**src/rtl/mac_neuron.sv**
```systemverilog
// mac_neuron: signed 8.8 multiply-accumulate over N_INPUTS pairs plus bias,
// rounded toward -inf and saturated back to 8.8 for the sigmoid stage.
module mac_neuron #(
    parameter int N_INPUTS = 16
) (
    input  logic        clk,
    input  logic        reset,
    input  logic        start,
    input  logic [15:0] bias,
    input  logic        in_valid,
    input  logic [15:0] x_in,
    input  logic [15:0] w_in,
    output logic        in_ready,
    output logic        busy,
    output logic        done,
    output logic [15:0] mac_out
);
    localparam int CW = (N_INPUTS > 1) ? $clog2(N_INPUTS) : 1;
    localparam int AW = 32 + $clog2(N_INPUTS) + 1;
    localparam int RW = AW - 8;
    localparam logic [CW-1:0] LAST = CW'(N_INPUTS - 1);

    typedef enum logic [1:0] {IDLE, ACCUM, SAT} state_e;

    state_e               state_q;
    logic signed [AW-1:0] acc_q;
    logic [CW-1:0]        cnt_q;
    logic                 done_q;
    logic [15:0]          mac_q;
    logic signed [31:0]   prod;
    logic signed [RW-1:0] res;
    logic [15:0]          sat_d;
    logic                 unused_lsb;

    assign prod = $signed(x_in) * $signed(w_in);
    assign res = acc_q[AW-1:8];
    assign unused_lsb = ^acc_q[7:0];
    // fits in 8.8 only when every bit from 15 upward equals the sign bit
    assign sat_d = (&res[RW-1:15] || ~|res[RW-1:15]) ? res[15:0]
                 : (res[RW-1] ? 16'h8000 : 16'h7FFF);

    always_ff @(posedge clk) begin
        if (reset) begin
            state_q <= IDLE;
            acc_q   <= '0;
            cnt_q   <= '0;
            done_q  <= 1'b0;
            mac_q   <= 16'h0000;
        end else begin
            done_q <= 1'b0;
            case (state_q)
                IDLE: if (start) begin
                    acc_q   <= AW'($signed(bias)) <<< 8;
                    cnt_q   <= '0;
                    state_q <= ACCUM;
                end
                ACCUM: if (in_valid) begin
                    acc_q   <= acc_q + AW'(prod);
                    cnt_q   <= cnt_q + CW'(1);
                    state_q <= (cnt_q == LAST) ? SAT : ACCUM;
                end
                SAT: begin
                    mac_q   <= sat_d;
                    done_q  <= 1'b1;
                    state_q <= IDLE;
                end
                default: state_q <= IDLE;
            endcase
        end
    end

    assign in_ready = (state_q == ACCUM);
    assign busy     = (state_q != IDLE);
    assign done     = done_q;
    assign mac_out  = mac_q;
endmodule

```
**config.mk**
```make
export PLATFORM = ihp-sg13g2
export DESIGN_NAME = mac_neuron
export DESIGN_NICKNAME = d
export VERILOG_FILES = /design/src/rtl/mac_neuron.sv
export SDC_FILE = /design/constraint.sdc
export NUM_CORES = 1
export LEC_CHECK = 0
export BUFFER_PORTS_ARGS = -buffer_cell sg13g2_buf_2
export CAP_MARGIN = 20
export CELL_PAD_IN_SITES_DETAIL_PLACEMENT = 1
export CELL_PAD_IN_SITES_GLOBAL_PLACEMENT = 2
export CORE_MARGIN = 24
export CORE_UTILIZATION = 43
export DETAILED_ROUTE_END_ITERATION = 12
export GPL_TIMING_DRIVEN = 0
export PLACE_DENSITY_LB_ADDON = 0.1
export SLEW_MARGIN = 10
export SYNTH_ARGS = -nofsm -noshare
export SYNTH_HDL_FRONTEND = slang
export SYNTH_SLANG_ARGS = --single-unit
```
**constraint.sdc**
```tcl
create_clock -name clk -period 6.2 [get_ports clk]
set_input_delay 0 -clock clk [delete_from_list [all_inputs] [get_ports clk]]
set_output_delay 0 -clock clk [all_outputs]
set_load 0.05 [all_outputs]
```
### Yosys cells after proc, flatten, opt, wreduce, memory -nomap -nowiden

Index checks and enable logic that the tools add are counted.

| word-level totals | value |
|---|---|
| register bits | 60 |
| bits in latches | 0 |
| memory bits (writable) | 0 |
| bits in read-only memories | 0 |
| bits of input ports | 52 |
| output and inout bits | 19 |
| logic and storage cells | 35 |
| memories | 0 |

| operators by class | value |
|---|---|
| add/subtract/negate cells | 2 |
| multiply operators | 1 |
| div/mod/pow operators | 0 |
| order comparisons | 0 |
| equality and inequality tests | 5 |
| shift-type cells | 0 |
| multiplexer cells | 13 |
| bitwise gates (word level) | 0 |
| reductions and logical operators | 9 |

Operator list:

| operator | number |
|---|---|
| 2-to-1 mux 37 bit | 2 |
| case mux 37 bit (2 select lines) | 1 |
| adder 37 x 32 -> 37 bit | 1 |
| multiplier 16 x 16 -> 32 bit | 1 |
| 2-to-1 mux 16 bit | 2 |
| AND reduction 14 bit | 1 |
| OR reduction 14 bit | 1 |
| 2-to-1 mux 4 bit | 2 |
| case mux 4 bit (2 select lines) | 1 |
| 2-to-1 mux 2 bit | 3 |
| adder 4 x 1 -> 4 bit, second input constant | 1 |
| equality test 4 bit, second input constant | 1 |
| inequality test 2 bit, second input constant | 2 |
| case mux 2 bit (2 select lines) | 1 |
| nonzero test 2 bit | 2 |
| AND reduction 3 bit | 1 |
| equality test 2 x 1 -> 1 bit, second input constant | 1 |
| equality test 2 bit, second input constant | 1 |
| logical NOT 2 bit | 1 |
| AND reduction 2 bit | 1 |
| logical NOT 1 bit | 1 |
| logical OR 1 bit | 1 |
| 2-to-1 mux 1 bit | 1 |

### Longest topological paths before layout

Gate-level depths: netlist of run 1.

| depth | value |
|---|---|
| depth in word-level cells | 4 |
| depth in mapped cells | 35 |
| gate-level depth less buffers | 26 |

### Worst setup path before layout of run 1

OpenSTA, ideal clock, no wires.

| path | value |
|---|---|
| kind | register to register |
| start point | register acc_q[5] |
| end point | register acc_q[36] |
| library setup time | 127 ps |
| arrival | 3851 ps |
| slack | 2221 ps |
| cell stages (with the launch flop) | 32 |
| buffers on the path | 5 |
| cells stage by stage | dfrbpq_1 buf_2 and2_1 buf_1 mux2_1 xor2_1 xor2_1 nor4_1 nor4_1 xnor2_1 nand2_1 a21oi_1 a22oi_1 o21ai_1 and3_1 buf_2 a221oi_1 buf_4 a221oi_1 nor3_2 o21ai_1 a221oi_1 a221oi_1 buf_4 a221oi_1 nor4_2 a21o_2 a21oi_2 o21ai_1 a22oi_1 mux2_1 o21ai_1 |

| on the way | value |
|---|---|
| longest elaborated chain between the ends | 3 |

RTL lines:

| item | line | RTL |
|---|---|---|
| start, declared | 26 | `logic signed [AW-1:0] acc_q;` |
| start signal, assigned | 53 | `acc_q <= AW'($signed(bias)) <<< 8;` |
| start signal, assigned | 58 | `acc_q <= acc_q + AW'(prod);` |
| adder 37 x 32 -> 37 bit | 58 |  |
| 2-to-1 mux 37 bit | 57 | `ACCUM: if (in_valid) begin` |
| case mux 37 bit (2 select lines) | 51 | `case (state_q)` |

Every way passes these cells. The select of a mux whose other input is x is not followed.
A chain may end at the register's enable or synchronous reset.

### Worst setup path in the final report of run 1

| path | value |
|---|---|
| start point | input port w_in[6] |
| end point | register acc_q[36] |

| on the way | value |
|---|---|
| longest elaborated chain between the ends | 4 |

RTL lines:

| item | line | RTL |
|---|---|---|
| start, declared | 12 | `input logic [15:0] w_in,` |
| multiplier 16 x 16 -> 32 bit | 35 | `assign prod = $signed(x_in) * $signed(w_in);` |
| adder 37 x 32 -> 37 bit | 58 |  |
| 2-to-1 mux 37 bit | 57 |  |
| case mux 37 bit (2 select lines) | 51 |  |

Every way passes these cells. The select of a mux whose other input is x is not followed.

==> metrics.cfg, run 1 <==
[outcome]
status=finished with violations
violations=max-fanout violations

[clocking]
cts-root-buf=buf_16
numClockSinks=60
cts_inserted_buffers=17
cts_tree=done
clkTransAtPathRegs_ns=0.02
htreeDepth=4
clk_latency_ns=0.22
cts_buffer_depth=2

[critical_path]
cp_data_required_time_ns=6.29
reg2reg_from=acc_q[9]$_SDFFE_PP0P_
path_max_fanout=8
crit_path_frequent_cell=buf_1
ff2ff_path_depth=33
criticalPathCategory=in -> reg
crit_start=w_in[6]
crit_end=acc_q[36]$_SDFFE_PP0P_
cp-start-kind=input pin
cpPeakStageDelay_ns=0.35
cp-end-kind=register
timing.rr.end=acc_q[36]$_SDFFE_PP0P_
cp_data_arrival_time_ns=5.86
crit_slowest_cell=a221oi_1
r2r_setup_slack_ns=1.14

[timing]
setup_tns_ns=0
setup_violations=0
worst_hold_slack_ns=0.0402
fin_skew_ns=0.0110
fmax_mhz=173
drv_fanout=1
hold_viol_final=0
finalCritPeriodShare=0.931
finalCriticalPeriod_ns=5.77
drv_slew=0
tightest_slew_ns=0.526
maxSlewHeadroom=0.790

[drt]
remaining_drc_errors=0
drtIter0Drc=1819
ant_nets=0
wl_um=120000
routedWlPerCell_um=32.6
drtPass1Iterations=5
vias_per_cell=6.61
vias=24400

[floorplan]
die_w_um=339
die_y_um=339
die-area_mm2=0.115
core_area_mm2=0.0834
rows=76
io_pins=71
taps=0
floorplan.initialDensity=0.435

[grt]
gr-total-overflow=0
grt_max_degree=17
gr-usage-all-layers=0.132
antenna_found_initial=0
grt_pass1_vias=23800
grt_pass1_wl_um=177000

[power_and_ir_drop]
comb_power_share=0.866
seqPwrFrac=0.071
ir_drop_mv=7.01
power_density_mw_per_mm2=226
leakage_uw=2.53
p_int_uw=4040
clock_power_share=0.064
swShare=0.546
switching_power_uw=4850

[final_layout]
nNetsFinal=3744
fill_cells=6683
fin_area_mm2=0.0393
drive_above_1_share=0.0531
areaGrowthSynthToFinish_pct=8.31
utilization=0.472
antenna_cells=0

[yosys]
synthTopCellsByArea=xnor2_1 (18%), nand2_1 (9.7%), o21ai_1 (8.9%)
synthDistinctLibCells=38
synthCells=3379
avgSynthCellArea_um2=10.7
synth_seq_area_share=0.0809
ys_warn_count=1
synth.cell_area_mm2=0.0363
ys_ff_latch=60
yosysTopAreaCell=xnor2_1
synth_top_area_frac=0.183
synth_ff_type=dfrbpq_1

[job]
cap_violations=0

[place]
placedInstanceArea_mm2=0.0385
dpl.hpwl_um=105000
io_buffer_count=40
gp_congestion=0.492

[worst_hold_path]
hp-class=in -> reg

## power groups by stage
stage | Clock, µW | Sequential, µW | Combinational [µW]
after detailed placement | 0 | 634 | 7610
after global placement | 0 | 632 | 7240
final | 565 | 629 | 7700
after CTS | 573 | 629 | 7670
after global routing | 591 | 632 | 8490
after floorplan | 0 | 629 | 5620
## how the worst min path moves through the flow
stage	from	to	slack (ns)	depth (start not counted)
finish	reset	mac_out[15]$_SDFFE_PP0P_	0.04	3
global route	bias[1]	acc_q[9]$_SDFFE_PP0P_	0.01	5
CTS	bias[1]	acc_q[9]$_SDFFE_PP0P_	0.001	5
detailed placement	bias[3]	acc_q[11]$_SDFFE_PP0P_	0.26	5
global placement	bias[1]	acc_q[9]$_SDFFE_PP0P_	0.25	5
floorplan	reset	done$_SDFF_PP0_	0.14	2
## cell usage in the layout (no fill, tap or decap), drive strengths merged
master         n
a21o          84
a21oi        235
a221oi        50
a22oi        103
and2          77
and3          25
and4          12
buf          617
dfrbpq        60
dlygate4sd3    1
inv           93
mux2          32
nand2        489
nand2b        91
nand3         97
nand3b        13
nand4         74
nor2         306
nor2b         51
nor3          56
nor4          13
o21ai        358
or2           71
or3           16
or4            3
tiehi         60
xnor2        458
xor2         149
## layer usage
layer | vias up | GRT usage | routed length, µm
Metal1 | 11900 | - | -
Metal2 | 11600 | 0.333 | 61500
Metal3 | 922 | 0.197 | 49900
Metal4 | 30 | 0.0115 | 8860
Metal5 | - | 0 | 144
## worst max-delay path: cells and delay by family
| family | cells | cell delay [ns] |
|---|---|---|
| and+or+nand+nor | 6 | 0.86 |
| muxes | 1 | 0.16 |
| buffers and inverters | 14 | 2.11 |
| AOI/OAI and AO/OA | 15 | 2.18 |
| xor gates and xnor gates | 3 | 0.57 |
## cell type report
cell class,count,area [µm²],area share
buffer,366,3500,0.0889
clock buffer,17,771,0.0196
clock inverter,4,21.8,0.000553
inverter,89,484,0.0123
multi-input combinational,2863,29400,0.747
sequential,60,2940,0.0747
tie,60,435,0.0111
timing repair buffer,235,1790,0.0456
## synth_stat cells (3+ instances only)
library cell and instances:
a21o_1 83, a21oi_1 233, a221oi_1 50, a22oi_1 103, and2_1 77, and3_1 24, and4_1 12, buf_1 246
buf_2 57, buf_4 37, buf_8 24, dfrbpq_1 60, inv_1 89, mux2_1 32, nand2_1 485, nand2_2 4
nand2b_1 91, nand3_1 97, nand3b_1 13, nand4_1 74, nor2_1 303, nor2_2 3, nor2b_1 51, nor3_1 53
nor3_2 3, nor4_1 12, o21ai_1 358, or2_1 71, or3_1 16, or4_1 3, xnor2_1 458, xor2_1 149
## per-stage QoR
stage,worst slack (ns),instances,total power [µW]
detailed placement,-0.0940,3670,8240
floorplan,2.22,3438,6250
CTS,0.133,3692,8870
global placement,0.792,3478,7870
global route,-0.00940,3694,9720
finish,0.425,3694,8890
## flip-flops by register name, summed over array words and instances, names as in the netlist
name / flops
acc_q: 37
mac_out: 16
cnt_q: 4
state_q: 2
done: 1
## timing repair
action / 4_1_cts / 5_1_grt
hold buffers: 1 / 0
setup endpoints to repair: 0 / 5
setup buffers: 0 / 2
gates resized for setup: 0 / 3
hold endpoints to repair: 1 / 0
## logic make-up (layout without fill, tap and decap cells)
group           Yosys count  count (layout)  share of synthesized area
xor+xnor                607             607                      0.243
buf+inv                 455             711                      0.110
compound gates          830             830                      0.229
other cells               1              60                   0.000200
flops                    60              60                     0.0809
mux                      32              32                     0.0160
simple gates           1394            1394                      0.322
Note: power is estimated with default switching activity, not from simulation.
==> run 2, diff against run 1 <==
--- a/config.mk
+++ b/config.mk
@@ -7,13 +7,15 @@
 export LEC_CHECK = 0
 export BUFFER_PORTS_ARGS = -buffer_cell sg13g2_buf_2
 export CAP_MARGIN = 20
-export CELL_PAD_IN_SITES_DETAIL_PLACEMENT = 1
-export CELL_PAD_IN_SITES_GLOBAL_PLACEMENT = 2
+export CELL_PAD_IN_SITES_DETAIL_PLACEMENT = 0
+export CELL_PAD_IN_SITES_GLOBAL_PLACEMENT = 1
 export CORE_MARGIN = 24
-export CORE_UTILIZATION = 43
+export CORE_UTILIZATION = 54
+export CTS_BUF_LIST = sg13g2_buf_4
 export DETAILED_ROUTE_END_ITERATION = 12
 export GPL_TIMING_DRIVEN = 0
 export PLACE_DENSITY_LB_ADDON = 0.1
+export SKIP_CTS_REPAIR_TIMING = 1
 export SLEW_MARGIN = 10
 export SYNTH_ARGS = -nofsm -noshare
 export SYNTH_HDL_FRONTEND = slang
==> metrics.cfg, run 2 (synthesis results as in run 1) <==
[final_layout]
utilization=0.594  ; was 0.472
instances_no_fill=3706  ; was 3694
fill_cells=4003  ; was 6683
final_cell_mix=nand2_1 (485), xnor2_1 (458), buf_1 (439)  ; was nand2_1 (485), xnor2_1 (458), buf_1 (437)
areaGrowthSynthToFinish_pct=7.38  ; was 8.31%
largest_reg_flops=37  ; unchanged
top_register=acc_q  ; unchanged
antenna_cells=0  ; unchanged
nNetsFinal=3756  ; was 3744
layout.cells.most_common=nand2_1  ; unchanged
drive_above_1_share=0.0521  ; was 0.0531

[power_and_ir_drop]
ir_drop_mv=9.57  ; was 7.01 mV
power_density_mw_per_mm2=213  ; was 226 mW/mm²
leakage_uw=1.80  ; was 2.53 µW
finalPower_uw=8310  ; was 8890 µW

[place]
gp_congestion=0.508  ; was 0.492
io_buffer_count=40  ; unchanged
place_inst=3670  ; unchanged
dpl.hpwl_um=91200  ; was 105000 µm

[timing]
fin_skew_ns=0.0134  ; was 0.0110 ns
drv_slew=0  ; unchanged
fmax_mhz=175  ; was 173 MHz
drv_fanout=1  ; unchanged
setup_violations=0  ; unchanged
maxSlewHeadroom=0.844  ; was 0.790
tightest_slew_ns=0.391  ; was 0.526 ns
grt_setup_unrepaired=no
setup_tns_ns=0  ; unchanged
finalCritPeriodShare=0.921  ; was 0.931
worst_hold_slack_ns=-0.00873  ; was 0.0402 ns
finalCriticalPeriod_ns=5.71  ; was 5.77 ns
hold_viol_final=1  ; was 0

[clocking]
cts_inserted_buffers=17  ; unchanged
clk_latency_ns=0.29  ; was 0.22 ns
cts_buffer_depth=2  ; unchanged
htreeDepth=4  ; unchanged
clkTransAtPathRegs_ns=0.04  ; was 0.02 ns
cts-root-buf=buf_4  ; was buf_16
numClockSinks=60  ; unchanged
cts_tree=done  ; unchanged

[drt]
routedWlPerCell_um=28.5  ; was 32.6 µm
wl_um=106000  ; was 120000 µm
vias=24400  ; about the same
drtPass1Iterations=7  ; was 5
ant_nets=0  ; unchanged
remaining_drc_errors=0  ; unchanged
drtIter0Drc=2082  ; was 1819
vias_per_cell=6.60  ; was 6.61

[job]
cap_violations=0  ; unchanged

[grt]
grt_pass1_vias=22500  ; was 23800
grt_pass1_wl_um=157000  ; was 177000 µm
gr-total-overflow=0  ; unchanged
antenna_found_initial=0  ; unchanged
grt_max_degree=17  ; unchanged
gr-usage-all-layers=0.143  ; was 0.132

[critical_path]
cp-end-kind=register  ; unchanged
cp-start-kind=input pin  ; unchanged
path_max_fanout=8  ; unchanged
cpPeakStageDelay_ns=0.27  ; was 0.35 ns
cp_data_arrival_time_ns=5.87  ; was 5.86 ns
crit_path_frequent_cell=buf_1  ; unchanged
cp_data_required_time_ns=6.35  ; was 6.29 ns
crit_slowest_cell=a221oi_1  ; unchanged
criticalPathCategory=in -> reg  ; unchanged

[floorplan]
floorplan.initialDensity=0.553  ; was 0.435
die_w_um=307  ; was 339 µm
core_area_mm2=0.0656  ; was 0.0834 mm²
rows=67  ; was 76
taps=0  ; unchanged
die_y_um=307  ; was 339 µm
io_pins=71  ; unchanged
die-area_mm2=0.0945  ; was 0.115 mm²

[outcome]
status=finished with violations  ; unchanged
violations=negative hold slack, max-fanout violations  ; was max-fanout violations

[worst_hold_path]
hp-class=in -> reg  ; unchanged

[run 2: worst max-delay path, delay by kind of cell]
| kind | cells | cell delay (ns) |
|---|---|---|
| compound gates | 15 | 2.21 |
| xor+xnor | 4 | 0.71 |
| buf+inv | 14 | 2.14 |
| simple gates | 6 | 0.82 |
[run 2: through the flow]
stage	setup slack (ns)	cell area [µm²]
finish	0.488	39000
global route	0.0571	39000
CTS	0.439	38800
detailed placement	0.159	38500
global placement	0.976	37100
floorplan	2.22	36800
[run 2: path summary, 6_finish.rpt]
check | cells past startpoint | slack, ns | to | from
max | 39 | 0.49 | acc_q[35]$_SDFFE_PP0P_ | w_in[6]
min | 5 | -0.009 | acc_q[18]$_SDFFE_PP0P_ | bias[10]
max reg2reg | 33 | 1.12 | acc_q[35]$_SDFFE_PP0P_ | acc_q[9]$_SDFFE_PP0P_
min reg2reg | 1 | 0.29 | state_q[0]$_SDFFE_PP0P_ | state_q[1]$_SDFFE_PP0P_
[run 2: final cells by class]
class,count,area [µm²],area share
clock inverter,4,21.8,0.000558
multi-input combinational,2863,29400,0.754
tie,60,435,0.0112
timing repair buffer,247,1980,0.0509
inverter,89,484,0.0124
sequential,60,2940,0.0754
buffer,366,3500,0.0896
clock buffer,17,247,0.00633
[run 2: per-layer routing]
| layer | routed length (µm) | share of wire | track usage |
|---|---|---|---|
| Metal2 | 48400 | 0.46 | 0.346 |
| Metal3 | 44000 | 0.42 | 0.217 |
| Metal4 | 12700 | 0.12 | 0.0239 |
| Metal5 | 582 | 0.0055 | 0.000511 |
[run 2: power by group]
group / internal (µW) / switching, µW
Sequential: 616 / 11.7
Clock: 102 / 111
Combinational: 3020 / 4450
==> run 3, diff against run 2 <==
--- a/config.mk
+++ b/config.mk
@@ -5,16 +5,17 @@
 export SDC_FILE = /design/constraint.sdc
 export NUM_CORES = 1
 export LEC_CHECK = 0
-export BUFFER_PORTS_ARGS = -buffer_cell sg13g2_buf_2
 export CAP_MARGIN = 20
 export CELL_PAD_IN_SITES_DETAIL_PLACEMENT = 0
 export CELL_PAD_IN_SITES_GLOBAL_PLACEMENT = 1
 export CORE_MARGIN = 24
-export CORE_UTILIZATION = 54
+export CORE_UTILIZATION = 55
 export CTS_BUF_LIST = sg13g2_buf_4
 export DETAILED_ROUTE_END_ITERATION = 12
+export DONT_BUFFER_PORTS = 1
 export GPL_TIMING_DRIVEN = 0
 export PLACE_DENSITY_LB_ADDON = 0.1
+export REMOVE_ABC_BUFFERS = 1
 export SKIP_CTS_REPAIR_TIMING = 1
 export SLEW_MARGIN = 10
 export SYNTH_ARGS = -nofsm -noshare
==> metrics.cfg, run 3 (synthesis results as in run 1) <==
[timing]
fin_skew_ns=0.0198  ; was 0.0134 ns
grt_setup_unrepaired=no  ; unchanged
tightest_slew_ns=0.602  ; was 0.391 ns
finalCritPeriodShare=0.874  ; was 0.921
finalCriticalPeriod_ns=5.42  ; was 5.71 ns
fmax_mhz=185  ; was 175 MHz
drv_fanout=2  ; was 1
maxSlewHeadroom=0.760  ; was 0.844
setup_tns_ns=0  ; unchanged
hold_viol_final=0  ; was 1
setup_violations=0  ; unchanged
drv_slew=0  ; unchanged

[critical_path]
crit_start=acc_q[0]$_SDFFE_PP0P_  ; was w_in[6]
path_max_fanout=8  ; unchanged
criticalPathCategory=reg -> reg  ; was in -> reg
cp_data_required_time_ns=6.36  ; was 6.35 ns
reg2reg_from=acc_q[0]$_SDFFE_PP0P_  ; was acc_q[9]$_SDFFE_PP0P_
cp-start-kind=register  ; was input pin
cp_data_arrival_time_ns=5.58  ; was 5.87 ns
cp-end-kind=register  ; unchanged

[clocking]
clk_latency_ns=0.31  ; was 0.29 ns
cts-root-buf=buf_4  ; unchanged
cts_inserted_buffers=17  ; unchanged
htreeDepth=4  ; unchanged
numClockSinks=60  ; unchanged
clkTransAtPathRegs_ns=0.04  ; about the same
cts_tree=done  ; unchanged
cts_buffer_depth=2  ; unchanged

[place]
placedInstanceArea_mm2=0.0341  ; was 0.0385 mm²
io_buffer_count=0  ; was 40
dpl.hpwl_um=65100  ; was 91200 µm
gp_congestion=0.476  ; was 0.508
place_inst=3189  ; was 3670

[drt]
vias_per_cell=6.66  ; was 6.60
top_layer=Metal5  ; unchanged
wl_metal4_um=5650  ; was 12700 µm
remaining_drc_errors=0  ; unchanged
wl_um=85400  ; was 106000 µm
routedWlPerCell_um=26.4  ; was 28.5 µm
ant_nets=0  ; unchanged
drtPass1Iterations=5  ; was 7
drtIter0Drc=1459  ; was 2082
vias=21500  ; was 24400
wl_metal2_um=41700  ; was 48400 µm
wl_metal3_um=37300  ; was 44000 µm

[final_layout]
drive_above_1_share=0.0102  ; was 0.0521
nNetsFinal=3281  ; was 3756
top_register=acc_q  ; unchanged
fin_area_mm2=0.0347  ; was 0.0390 mm²
final_cell_mix=nand2_1 (485), xnor2_1 (458), o21ai_1 (358)  ; was nand2_1 (485), xnor2_1 (458), buf_1 (439)
layout.cells.most_common=nand2_1  ; unchanged
instances_no_fill=3231  ; was 3706
areaGrowthSynthToFinish_pct=-4.35  ; was 7.38%
antenna_cells=0  ; unchanged
largest_reg_flops=37  ; unchanged

[power_and_ir_drop]
ir_drop_mv=7.40  ; was 9.57 mV
power_density_mw_per_mm2=215  ; was 213 mW/mm²
leakage_uw=2.00  ; was 1.80 µW

[worst_hold_path]
hp-class=in -> reg  ; unchanged
hp-start=w_in[0]  ; was bias[10]

[floorplan]
die-area_mm2=0.0930  ; was 0.0945 mm²
die_y_um=305  ; was 307 µm
die_w_um=305  ; was 307 µm
floorplan.initialDensity=0.558  ; was 0.553
taps=0  ; unchanged
rows=67  ; unchanged
io_pins=71  ; unchanged
core_area_mm2=0.0650  ; was 0.0656 mm²

[grt]
grt_max_degree=57  ; was 17
antenna_found_initial=0  ; unchanged
gr-usage-all-layers=0.116  ; was 0.143
grt_pass1_vias=19800  ; was 22500
gr-total-overflow=0  ; unchanged
grt_pass1_wl_um=131000  ; was 157000 µm

[outcome]
status=finished with violations  ; unchanged
violations=max-fanout violations  ; was negative hold slack, max-fanout violations

[job]
cap_violations=0  ; unchanged

==> run 3: changes by cell type in the layout (fill, tap and decap cells not counted) <==
cell	previous run	this run
buf_8	24	0
buf_16	2	1
dlygate4sd3_1	13	20
buf_1	439	117
buf_4	54	17
buf_2	98	0
==> run 3: layout make-up <==
class | count | area, µm²
clock inverter | 4 | 21.8
inverter | 89 | 484
multi-input combinational | 2863 | 29400
clock buffer | 17 | 247
sequential | 60 | 2940
timing repair buffer | 138 | 1220
tie | 60 | 435
fill | 3995 | 30300
==> run 3: metal layers <==
layer,up-vias,track usage
Metal1,10900,-
Metal2,9755,0.280
Metal3,816,0.184
Metal4,42,0.00708
Metal5,-,0.00320
==> run 3: path summary, 6_finish.rpt <==
path | slack, ns | cells past startpoint | end
max | 0.78 | 27 | acc_q[36]$_SDFFE_PP0P_
min reg2reg | 0.30 | 1 | state_q[0]$_SDFFE_PP0P_
min | 0.03 | 5 | acc_q[0]$_SDFFE_PP0P_
max reg2reg | 0.78 | 27 | acc_q[36]$_SDFFE_PP0P_
==> run 3: critical path, stage by stage (launching register included) <==
cell      delay, ns
dfrbpq_1       0.19
buf_1          0.17
xnor2_1        0.12
or3_1          0.14
a21oi_1        0.16
nor2_1         0.09
o21ai_1        0.24
a21oi_1        0.12
o21ai_1        0.19
o21ai_1        0.16
a21oi_1        0.19
a22oi_1        0.10
o21ai_1        0.16
and3_1         0.21
a221oi_1       0.24
a221oi_1       0.57
nor3_2         0.17
o21ai_1        0.19
a221oi_1       0.19
a221oi_1       0.40
nor3_1         0.14
nor4_2         0.23
a21o_2         0.18
a21oi_2        0.12
o21ai_1        0.19
a22oi_1        0.16
mux2_1         0.16
o21ai_1        0.09
==> run 3: power by group <==
| group | internal (µW) | total, µW | switching (µW) |
|---|---|---|---|
| Clock | 102 | 234 | 130 |
| Sequential | 616 | 668 | 51.8 |
| Combinational | 2780 | 6560 | 3780 |
==> run 3: through the flow <==
stage | setup WS, ns | hold slack (ns) | util | total power (µW)
global route | 0.281 | 0.0225 | 0.534 | 8200
finish | 0.781 | 0.0339 | 0.534 | 7460
CTS | 0.806 | -0.241 | 0.528 | 7390
global placement | 0.207 | 0.109 | 0.511 | 6880
floorplan | 1.87 | 0.0527 | - | 5930
detailed placement | 0.779 | 0.111 | 0.524 | 7120
